## config.mk

```make
export PLATFORM = ihp-sg13g2
export DESIGN_NAME = fifo_drain_router
export DESIGN_NICKNAME = d
export VERILOG_FILES = /design/src/rtl/fifo_router_pkg.sv /design/src/rtl/router_sat_cnt.sv /design/src/rtl/fifo_drain_router.sv
export SDC_FILE = /design/constraint.sdc
export NUM_CORES = 1
export LEC_CHECK = 0
export BUFFER_PORTS_ARGS = -buffer_cell sg13g2_buf_2
export CAP_MARGIN = 40
export CORE_UTILIZATION = 40
export CTS_CLUSTER_SIZE = 8
export DETAILED_ROUTE_END_ITERATION = 10
export GPL_TIMING_DRIVEN = 0
export PLACE_DENSITY = 0.81
export SYNTH_ARGS = -nofsm -noshare
export SYNTH_HDL_FRONTEND = slang
export SYNTH_SLANG_ARGS = --single-unit
```

## constraint.sdc

```tcl
create_clock -name clk -period 1.5 [get_ports clk]
set_input_delay 0.15 -clock clk [delete_from_list [all_inputs] [get_ports clk]]
set_output_delay 0.15 -clock clk [all_outputs]
set_load 0.01 [all_outputs]
```

## src/rtl/fifo_router_pkg.sv

```systemverilog
// Shared types and widths for the FIFO drain router.
package fifo_router_pkg;

    localparam int unsigned SRC_W  = 8;
    localparam int unsigned DST_W  = 8;
    localparam int unsigned DATA_W = 32;

    // Drain FSM: IDLE waits for data, WAIT absorbs the read latency, SEND holds the word.
    typedef enum logic [1:0] {
        IDLE = 2'd0,
        WAIT = 2'd1,
        SEND = 2'd2
    } state_e;

    // One word as presented by the upstream FIFO.
    typedef struct packed {
        logic [SRC_W-1:0]  src;
        logic [DST_W-1:0]  dst;
        logic [DATA_W-1:0] data;
    } word_t;

    // True when a destination tag addresses an existing output port.
    function automatic logic dst_in_range(input logic [DST_W-1:0] dst, input int unsigned num_ports);
        return (32'(dst) < num_ports);
    endfunction

endpackage

```

## src/rtl/router_sat_cnt.sv

```systemverilog
// Saturating event counter: sticks at all-ones instead of wrapping.
module router_sat_cnt #(
    parameter int unsigned CNT_W = 16
) (
    input  logic             clk,
    input  logic             rstp,
    input  logic             inc,
    output logic [CNT_W-1:0] count
);

    logic [CNT_W-1:0] r_cnt;

    // Count one event per cycle until every bit is set.
    always_ff @(posedge clk or posedge rstp) begin
        if (rstp) begin
            r_cnt <= '0;
        end else if (inc && (r_cnt != {CNT_W{1'b1}})) begin
            r_cnt <= r_cnt + CNT_W'(1);
        end
    end

    assign count = r_cnt;

endmodule

```

## src/rtl/fifo_drain_router.sv

```systemverilog
// Drains an upstream FIFO (one-cycle read latency) and routes each word to the
// output port named by its destination tag; out-of-range tags are dropped.
// Optional statistics counters are built only with FIFO_ROUTER_STATS_EN defined.
module fifo_drain_router
    import fifo_router_pkg::*;
#(
    parameter int unsigned NUM_PORTS = 4,
    parameter int unsigned CNT_W     = 16
) (
    input  logic                   clk,
    input  logic                   rstp,
    input  logic [SRC_W-1:0]       src_out,
    input  logic [DST_W-1:0]       dst_out,
    input  logic [DATA_W-1:0]      data_out,
    input  logic                   emptyp,
    output logic                   readp,
    output logic [NUM_PORTS-1:0]   rt_valid,
    input  logic [NUM_PORTS-1:0]   rt_ready,
    output logic [SRC_W-1:0]       rt_src,
    output logic [DST_W-1:0]       rt_dst,
    output logic [DATA_W-1:0]      rt_data,
    output logic                   drop_pulse
`ifdef FIFO_ROUTER_STATS_EN
    ,
    output logic [NUM_PORTS*CNT_W-1:0] stat_sent,
    output logic [CNT_W-1:0]           stat_drop
`endif
);

    localparam int unsigned SEL_W = (NUM_PORTS > 1) ? $clog2(NUM_PORTS) : 1;

    state_e                 r_state;
    state_e                 w_state_nxt;
    word_t                  r_hold;
    logic [SEL_W-1:0]       w_sel;
    logic                   w_in_range;
    logic                   w_handshake;

    assign w_sel       = r_hold.dst[SEL_W-1:0];
    assign w_in_range  = dst_in_range(dst_out, NUM_PORTS);
    assign w_handshake = (r_state == SEND) && rt_ready[w_sel];

    // State register.
    always_ff @(posedge clk or posedge rstp) begin
        if (rstp) begin
            r_state <= IDLE;
        end else begin
            r_state <= w_state_nxt;
        end
    end

    // Capture the word arriving one cycle after the read strobe.
    always_ff @(posedge clk or posedge rstp) begin
        if (rstp) begin
            r_hold <= '0;
        end else if (r_state == WAIT) begin
            r_hold <= '{src: src_out, dst: dst_out, data: data_out};
        end
    end

    // Next state, read strobe, port valid and drop pulse.
    always_comb begin
        w_state_nxt = r_state;
        readp       = 1'b0;
        rt_valid    = '0;
        drop_pulse  = 1'b0;

        case (r_state)
            IDLE: begin
                if (!emptyp) begin
                    readp       = 1'b1;
                    w_state_nxt = WAIT;
                end
            end
            WAIT: begin
                if (w_in_range) begin
                    w_state_nxt = SEND;
                end else begin
                    drop_pulse  = 1'b1;
                    w_state_nxt = IDLE;
                end
            end
            SEND: begin
                rt_valid = NUM_PORTS'(1) << w_sel;
                if (w_handshake) begin
                    // Chain straight into the next read to sustain one word per two cycles.
                    if (!emptyp) begin
                        readp       = 1'b1;
                        w_state_nxt = WAIT;
                    end else begin
                        w_state_nxt = IDLE;
                    end
                end
            end
            default: begin
                w_state_nxt = IDLE;
            end
        endcase

        // Reset silences every strobe immediately, including the combinational ones.
        if (rstp) begin
            readp      = 1'b0;
            rt_valid   = '0;
            drop_pulse = 1'b0;
        end
    end

    assign rt_src  = r_hold.src;
    assign rt_dst  = r_hold.dst;
    assign rt_data = r_hold.data;

`ifdef FIFO_ROUTER_STATS_EN
    // Per-port delivered-word counters.
    for (genvar p = 0; p < NUM_PORTS; p++) begin : g_sent
        logic w_inc;
        assign w_inc = w_handshake && (w_sel == SEL_W'(p));
        router_sat_cnt #(.CNT_W(CNT_W)) u_sent (
            .clk   (clk),
            .rstp  (rstp),
            .inc   (w_inc),
            .count (stat_sent[p*CNT_W +: CNT_W])
        );
    end

    // Dropped-word counter.
    router_sat_cnt #(.CNT_W(CNT_W)) u_drop (
        .clk   (clk),
        .rstp  (rstp),
        .inc   (drop_pulse),
        .count (stat_drop)
    );
`endif

endmodule

```

==> results of run 1 <==
## layout make-up
cell class,instances,area [µm²],share of cell area [%]
inverter,4,21.8,0.434
clock buffer,9,131,2.61
clock inverter,6,32.7,0.651
buffer,6,250,4.99
timing repair buffer,121,1070,21.4
sequential,50,2450,48.9
multi-input combinational,66,1050,21.0
## critical path, delay by kind of cell, from the launching register on
family / cells / cell delay [ns]
AND/OR/NAND/NOR: 2 / 0.22
AO/OA/AOI/OAI: 1 / 0.08
flip-flops: 1 / 0.21
buffers and inverters: 4 / 0.47
## path summary, 6_finish.rpt
path	to	slack [ns]	depth (start not counted)
setup reg to reg	rt_data[5]	0.44	5
hold reg to reg	r_state[0]	0.29	1
hold / removal	r_state[0]	0.04	2
min in group asynchronous	rt_dst[4]	0.42	3
max in group asynchronous	rt_data[9]	0.78	4
setup / recovery	drop_pulse	0.15	7
## logic make-up (layout without fill, tap and decap cells)
| logic type | after synthesis | after routing | share of synthesized area, % |
|---|---|---|---|
| AOI/OAI and AO/OA | 4 | 4 | 0.961 |
| buffers and inverters | 10 | 146 | 7.21 |
| DFF | 50 | 50 | 64.9 |
| muxes | 47 | 47 | 23.2 |
| and+or+nand+nor | 15 | 15 | 3.75 |
## cells in the mapped netlist
cell / number
buf_16: 5
inv_1: 4
dfrbpq_1: 50
nand2b_1: 1
nand3_1: 1
nor3_1: 1
buf_8: 1
mux2_2: 2
o21ai_1: 3
nor2_1: 2
nor2b_2: 1
mux2_1: 44
nor4_1: 6
nand2_1: 3
a21oi_1: 1
mux4_1: 1
## flip-flops by register name, summed over array words and instances, names as in the netlist
signal,flops
rt_data,32
rt_dst,8
rt_src,8
r_state,2
## where the power goes
| part | total, mW | switching (mW) | internal (mW) |
|---|---|---|---|
| Combinational | 0.514 | 0.203 | 0.311 |
| Sequential | 2.10 | 0.0684 | 2.03 |
| Clock | 0.518 | 0.285 | 0.233 |
## stage by stage
step	power (mW)	setup TNS (ns)	util (%)	hold slack [ns]
global placement	2.62	-6.91	52.2	0.277
finish	3.13	0	55.0	0.0420
CTS	3.17	0	55.0	0.0302
global route	3.27	0	55.0	0.0172
detailed placement	2.64	0	53.2	0.278
floorplan	2.38	0	-	0.208
## layer usage
layer	up-vias	wire [µm]	track usage [%]
Metal5	-	0	0
Metal4	0	0	0
Metal3	0	3970	11.1
Metal2	651	4000	14.8
Metal1	763	-	-
==> flow_summary.yaml, run 1 <==
outcome:
  status: "complete, no violations"
cells_and_area:
  final_common_cell: "buf_2"
  stdcell_count: 262
  stdcell_area_um2: 5010
  area_growth_pct: 32.8
  layout_common_cells: "buf_2 (108), dfrbpq_1 (50), mux2_1 (44), buf_1 (13), inv_1 (10)"
  layout.nets: 313
  n_antenna_cell: 0
  layout-drive-gt1-share_pct: 48.1
  n_fill_cell: 491
die:
  n_tap_cell: 0
  dieArea_um2: 17500
  num_rows: 25
  die_w_um: 132
  coreArea_um2: 9120
  die_h_um: 132
  start_util_pct: 41.4
  io-pin-count: 109
critical_path:
  crit_type: "flip-flop to output pin"
  required_ns: 1.35
  cpMaxStageDelayCell: "dfrbpq_1"
  startpoint: "r_state[0]"
  crit_path_cell_trace: "nor2b_2 -> buf_8 -> buf_16 -> buf_1 -> nand2_1 -> a21oi_1 -> buf_2"
  arrival_ns: 1.20
  reg2reg_from: "r_state[0]"
  start_kind: "flip-flop"
  max_stage_delay_ns: 0.21
  crit_path_end_kind: "output pin"
  critPathMaxFanout: 8
timing:
  tightestPinTransition_ns: 0.232
  fin_crit_sh_pct: 89.9
  setup_ws_ns: 0.151
  finalClockSkew_ns: 0.00270
  finalHoldViolations: 0
  slew_headroom_pct: 90.7
  fanout_violations: 0
  fin_crit_ns: 1.35
  rsz0062_at_grt: "false"
  final-setup-viol-count: 0
  timing.fmax_mhz: 742
  finalMaxSlewViolations: 0
clocking:
  worstSkewPairLatency_ns: 0.23
  numCtsBuffers: 9
  cts_tree: "built"
  cts_buffer_depth: 2
  cts_max_level: 3
  path_clk_slew_ns: 0.05
  cts.sinks: 50
  ctsHoldBuffers: 0
  cts_root_buffer: "buf_4"
  cts_setup_buffers: 0
  ctsResizeCount: 0
placed_design:
  hpwl_mm: 6.65
  gp_congestion: 0.539
  placed_area_um2: 4850
  place_ws_ns: 0.382
  portBuffers: 108
  placed_cells: 247
pwr:
  powerDensity_nw_per_um2: 624
  p_leak_nw: 295
  ir_worst_vdd_uv: 5490
grt:
  antenna_found_initial: 0
  grt_max_degree: 9
  grt_pass1_vias: 1674
  grt_pass1_wl_mm: 12.1
  grtUsageTotal_pct: 6.38
  grt-ovfl-total: 0
logic_synthesis:
  synth_fp_nets: 181
  synth_cells: 126
  yosys_warnings: 1
  seq_area_frac_synth_pct: 64.9
  synth_area_um2: 3780
  yosysUniqueCellTypes: 16
  ys_ff_latch: 50
  synthDominantCellAreaShare_pct: 64.9
  avgSynthCellArea_um2: 30.0
  synth_top_cell_by_area: "dfrbpq_1"
  synth_area_leaders: "dfrbpq_1 (65%), mux2_1 (21%), buf_16 (6.0%), nor4_1 (1.7%), mux2_2 (1.1%)"
detailed_routing:
  first_iter_violations: 71
  route.detailed.drc: 0
  viasPerCell: 5.40
  vias: 1414
  wirelength_mm: 7.98
  antenna_left: 0
  wl_per_cell_um: 30.4
  firstDrtPassIters: 3
min_path:
  min_path_type: "input pin to flip-flop"
  min-delay-start: "emptyp"
flow_run:
  drv_cap: 0
Note: power is estimated with default switching activity, not from simulation.
==> inputs of run 2 (changes only) <==
- CORE_UTILIZATION: 40 -> 42
- PLACE_DENSITY: 0.81 -> 0.84
- SETUP_SLACK_MARGIN: not set -> 0.1
- SKIP_LAST_GASP: not set -> 1
==> run 2 against run 1 <==
Compared with the run above:
- worst hold slack improved by 0.00077 ns
- sequential cell count did not move
- sequential share of layout area decreased by 0.071 points
- cell area increased by 0.14%
- die area down 3.5%
- via count is 3.7% higher
- core utilization grew 3.8 points
- global-route usage grew 0.26 points
- worst setup slack better by 0.092 ns
- largest cell class unchanged
- largest power group unchanged
==> flow_summary.yaml, run 2 (synthesized netlist as in run 1, its figures left out) <==
cells_and_area:
  n_antenna_cell: 0
  layout-drive-gt1-share_pct: 48.5
  final_common_cell: "buf_2"
  largest_reg_flops: 32
  final_util_pct: 58.8
  area_growth_pct: 33.0
  stdcell_area_um2: 5020
  layout_common_cells: "buf_2 (108), dfrbpq_1 (50), mux2_1 (44), buf_1 (12)"
  layout.nets: 313
clocking:
  cts_root_buffer: "buf_4"
  cts_buffer_depth: 2
  numCtsBuffers: 9
  cts_setup_buffers: 0
  cts_tree: "built"
  path_clk_slew_ns: 0.05
  worstSkewPairLatency_ns: 0.23
  cts.sinks: 50
  cts_max_level: 3
critical_path:
  startpoint: "r_state[0]"
  reg2reg_from: "r_state[0]"
  arrival_ns: 1.11
  crit_type: "flip-flop to output pin"
  crit_path_end_kind: "output pin"
  r2r_slack_ns: 0.42
  start_kind: "flip-flop"
  required_ns: 1.35
  critPathMaxFanout: 8
placed_design:
  gp_congestion: 0.566
  portBuffers: 108
  hpwl_mm: 6.57
  place_ws_ns: 0.317
  placed_area_um2: 4850
timing:
  timing.fmax_mhz: 796
  finalMaxSlewViolations: 0
  setup_ws_ns: 0.243
  finalHoldViolations: 0
  rsz0062_at_grt: "false"
  tns_ns: 0
  tightestPinTransition_ns: 0.231
  fanout_violations: 0
  fin_crit_ns: 1.26
  final-setup-viol-count: 0
  finalClockSkew_ns: 0.00328
  slew_headroom_pct: 90.8
  fin_crit_sh_pct: 83.8
  holdWs_ns: 0.0428
die:
  die_h_um: 130
  n_tap_cell: 0
  dieArea_um2: 16900
  coreArea_um2: 8530
  start_util_pct: 44.2
  io-pin-count: 109
  die_w_um: 130
  num_rows: 24
grt:
  grtUsageTotal_pct: 6.64
  grt_max_degree: 9
  grt_pass1_wl_mm: 12.2
  antenna_found_initial: 0
  grt-ovfl-total: 0
  grt_pass1_vias: 1689
detailed_routing:
  firstDrtPassIters: 4
  antenna_left: 0
  wl_per_cell_um: 30.5
  vias: 1467
  wirelength_mm: 7.99
  viasPerCell: 5.60
  route.detailed.drc: 0
  first_iter_violations: 63
min_path:
  min-delay-start: "emptyp"
  min_path_type: "input pin to flip-flop"
pwr:
  powerDensity_nw_per_um2: 624
  ir_worst_vdd_uv: 2310
  p_leak_nw: 263
flow_run:
  drv_cap: 0
outcome:
  status: "complete, no violations"
-- run 2: cell count changes in the layout (fill, tap and decap cells not counted) --
cell and delta:
buf_1 -1, buf_4 +1
-- run 2: power breakdown --
group          switching (mW)  internal (mW)
Sequential             0.0717           2.03
Combinational           0.204          0.312
Clock                   0.285          0.233
-- run 2: stage by stage --
step                      power, mW  instances
after floorplan                2.38        126
after global placement         2.62        234
after detailed placement       2.64        247
after CTS                      3.16        262
after global routing           3.26        262
final                          3.14        262
-- run 2: worst max-delay path, cell delays in order, from the launching register on --
cell and delay [ns]:
dfrbpq_1 0.21, nor2b_2 0.13, buf_8 0.12, buf_16 0.08
buf_4 0.11, nand2_1 0.06, a21oi_1 0.07, buf_2 0.09
-- run 2: final timing paths --
path	endpoint	depth (start not counted)
max	drop_pulse	7
min	r_state[0]	2
max reg2reg	rt_data[26]	5
min reg2reg	r_state[0]	1
max in group asynchronous	rt_data[8]	5
min in group asynchronous	rt_data[28]	3
-- run 2: area by class of cell --
class,instances,area (µm²)
repair buffers,121,1080
clock inverters,6,32.7
plain buffers,6,250
inverters,4,21.8
fillers,423,3510
flip-flops and latches,50,2450
clock buffers,9,131
multi-input cells,66,1050
-- run 2: timing repair --
action | in CTS | in global routing
resized for setup | 0 | 2
hold buffers | 0 | 0
endpoints found under the setup margin | 0 | 1
-- run 2: routing by layer --
metal | global-route usage, % | vias up | wire length [µm]
Metal4 | 0 | 2 | 106
Metal1 | - | 759 | -
Metal3 | 11.6 | 18 | 4050
Metal2 | 15.4 | 688 | 3830
Metal5 | 0 | - | 3
==> inputs of run 3 (changes only) <==
- ABC_AREA: not set -> 1
- clock period: 1.5 -> 1.3 ns (I/O delays scaled with it)
==> run 3 against run 2 <==
Compared with the run above:
- worst hold slack improved by 0.027 ns
- global-route usage rose by 0.27 points
- total power rose by 14%
- area after synthesis fell by 2.5%
- sequential share of layout area fell by 2.3 points
- wire length rose by 3.3%
- clock skew rose by 0.00051 ns
- critical endpoint unchanged
==> flow_summary.yaml, run 3 <==
outcome:
  status: "complete, no violations"
timing:
  tightestPinTransition_ns: 0.240
  rsz0062_at_grt: "true"
  finalMaxSlewViolations: 0
  timing.fmax_mhz: 871
  final-setup-viol-count: 0
  fin_crit_sh_pct: 88.3
  finalHoldViolations: 0
  fin_crit_ns: 1.15
  fanout_violations: 0
  tns_ns: 0
  slew_headroom_pct: 90.4
  finalClockSkew_ns: 0.00379
  holdWs_ns: 0.0694
die:
  die_w_um: 129
  io-pin-count: 109
  start_util_pct: 43.6
  dieArea_um2: 16500
  num_rows: 24
  die_h_um: 129
  n_tap_cell: 0
  coreArea_um2: 8450
min_path:
  min-delay-start: "dst_out[1]"
  min_path_type: "input pin to flip-flop"
  worstHoldPathCells: 3
  whs_endpoint: "rt_dst[1]"
critical_path:
  r2r_end: "rt_dst[0]"
  required_ns: 1.17
  crit_type: "flip-flop to output pin"
  reg2reg_depth: 9
  start_kind: "flip-flop"
  r2r_slack_ns: 0.22
  crit_path_end_kind: "output pin"
  reg2reg_from: "r_state[0]"
  arrival_ns: 1.02
  critPathMaxFanout: 7
clocking:
  numCtsBuffers: 9
  cts_max_level: 3
  worstSkewPairLatency_ns: 0.23
  cts_tree: "built"
  cts_root_buffer: "buf_4"
  cts_buffer_depth: 2
  ctsHoldBuffers: 0
  path_clk_slew_ns: 0.05
  cts.sinks: 50
cells_and_area:
  layout.nets: 358
  final_util_pct: 62.5
  n_antenna_cell: 0
  layout-drive-gt1-share_pct: 45.9
  area_growth_pct: 43.3
  layout_common_cells: "buf_2 (112), dfrbpq_1 (47), mux2_1 (40), buf_1 (25), inv_1 (15)"
  largest_reg_flops: 32
  final_common_cell: "buf_2"
placed_design:
  hpwl_mm: 6.57
  portBuffers: 108
  gp_congestion: 0.537
pwr:
  ir_worst_vdd_uv: 4340
  power_mw: 3.58
  powerDensity_nw_per_um2: 678
  p_leak_nw: 237
grt:
  grt_pass1_wl_mm: 12.4
  antenna_found_initial: 0
  grt_max_degree: 9
  grtUsageTotal_pct: 6.91
  grt_pass1_vias: 1796
  grt-ovfl-total: 0
logic_synthesis:
  synth_top_cell_by_area: "dfrbpq_1"
  synth_cells: 150
  synth_fp_nets: 205
  ys_ff_latch: 50
  yosys-top-cells-count: "dfrbpq_1 (50), mux2_1 (40), inv_1 (13), nor2_1 (9), nor3_1 (8)"
  yosys_warnings: 1
  synth.most_common_cell: "dfrbpq_1"
  synth_area_um2: 3680
  seq_area_frac_synth_pct: 66.5
  avgSynthCellArea_um2: 24.6
  yosysUniqueCellTypes: 16
  synthDominantCellAreaShare_pct: 66.5
  synth_top_flop_cell: "dfrbpq_1"
  synth_area_leaders: "dfrbpq_1 (67%), mux2_1 (20%), nor3_1 (2.0%), inv_1 (1.9%), nor2_1 (1.8%)"
detailed_routing:
  wirelength_mm: 8.26
  wl_per_cell_um: 26.9
  route.detailed.drc: 0
  viasPerCell: 5.15
  dr_wl_metal4_um: 43
  vias: 1580
  firstDrtPassIters: 4
  metal2Wirelength_mm: 4.56
  dr_wl_metal3_mm: 3.65
  antenna_left: 0
  first_iter_violations: 41
flow_run:
  drv_cap: 0
==> run 3: changes by cell type in the layout (fill, tap and decap cells not counted), sizes merged, moves of 2 or more <==
cell   change
a21oi      +5
buf       +21
inv        +9
mux2       -6
nand2      +3
nand3      +3
nor2       +8
nor2b      +2
nor3       +7
nor4       -6
==> run 3: stage by stage <==
stage	worst slack, ns	cell area, µm²	cells
5_1_grt	0.0663	5280	307
3_3_place_gp	-0.115	4660	258
4_1_cts	0.0520	5040	295
3_5_place_dp	-0.139	4770	273
2_1_floorplan	0.246	3690	150
6_report	0.153	5280	307
==> run 3: repair_timing <==
action / CTS / global route
hold endpoints to repair: 0 / 0
pin swaps: 1 / 2
setup buffers: 7 / 12
resized for setup: 12 / 20
setup endpoints to repair: 15 / 30
==> run 3: cell type report <==
class	count	area (µm²)
buffer	6	125
clock buffer	9	131
clock inverter	6	32.7
fill	429	3170
inverter	13	85.3
multi-input combinational	81	1080
sequential	50	2450
timing repair buffer	142	1370
==> run 3: how the worst max path moves through the flow <==
stage / start / endpoint / slack, ns
5_1_grt: r_state[0] / drop_pulse / 0.07
4_1_cts: r_state[0] / drop_pulse / 0.05
6_report: r_state[0] / drop_pulse / 0.15
3_3_place_gp: rstp / rt_valid[1] / -0.11
2_1_floorplan: rstp / rt_valid[0] / 0.25
3_5_place_dp: r_state[0] / drop_pulse / -0.14
==> run 3: metal layers <==
| layer | GRT usage, % | vias up | part of all wire [%] |
|---|---|---|---|
| Metal2 | 18.0 | 710 | 55 |
| Metal3 | 10.6 | 9 | 44 |
| Metal1 | - | 861 | - |
| Metal5 | 0 | - | 0 |
| Metal4 | 0 | 0 | 0.52 |
==> run 3: cells by family (layout without fill, tap and decap cells) <==
family / Yosys count / count (layout) / share of synthesized area (%)
AOI/OAI and AO/OA: 8 / 8 / 1.97
buffers and inverters: 19 / 176 / 4.33
DFF: 50 / 50 / 66.5
muxes: 40 / 40 / 19.7
and+or+nand+nor: 33 / 33 / 7.49
==> run 3: worst max-delay path, cell delays in order (launching register included) <==
cell and delay (ns):
dfrbpq_2 0.20, inv_4 0.03, nor2_2 0.07, buf_8 0.09, buf_16 0.07, buf_16 0.06, buf_16 0.06, inv_4 0.02
nor3_2 0.08, buf_2 0.10
==> run 3: power breakdown <==
group,switching (mW),internal [mW]
clock,0.327,0.269
combinational,0.237,0.349
sequential,0.0784,2.32
total,0.643,2.94
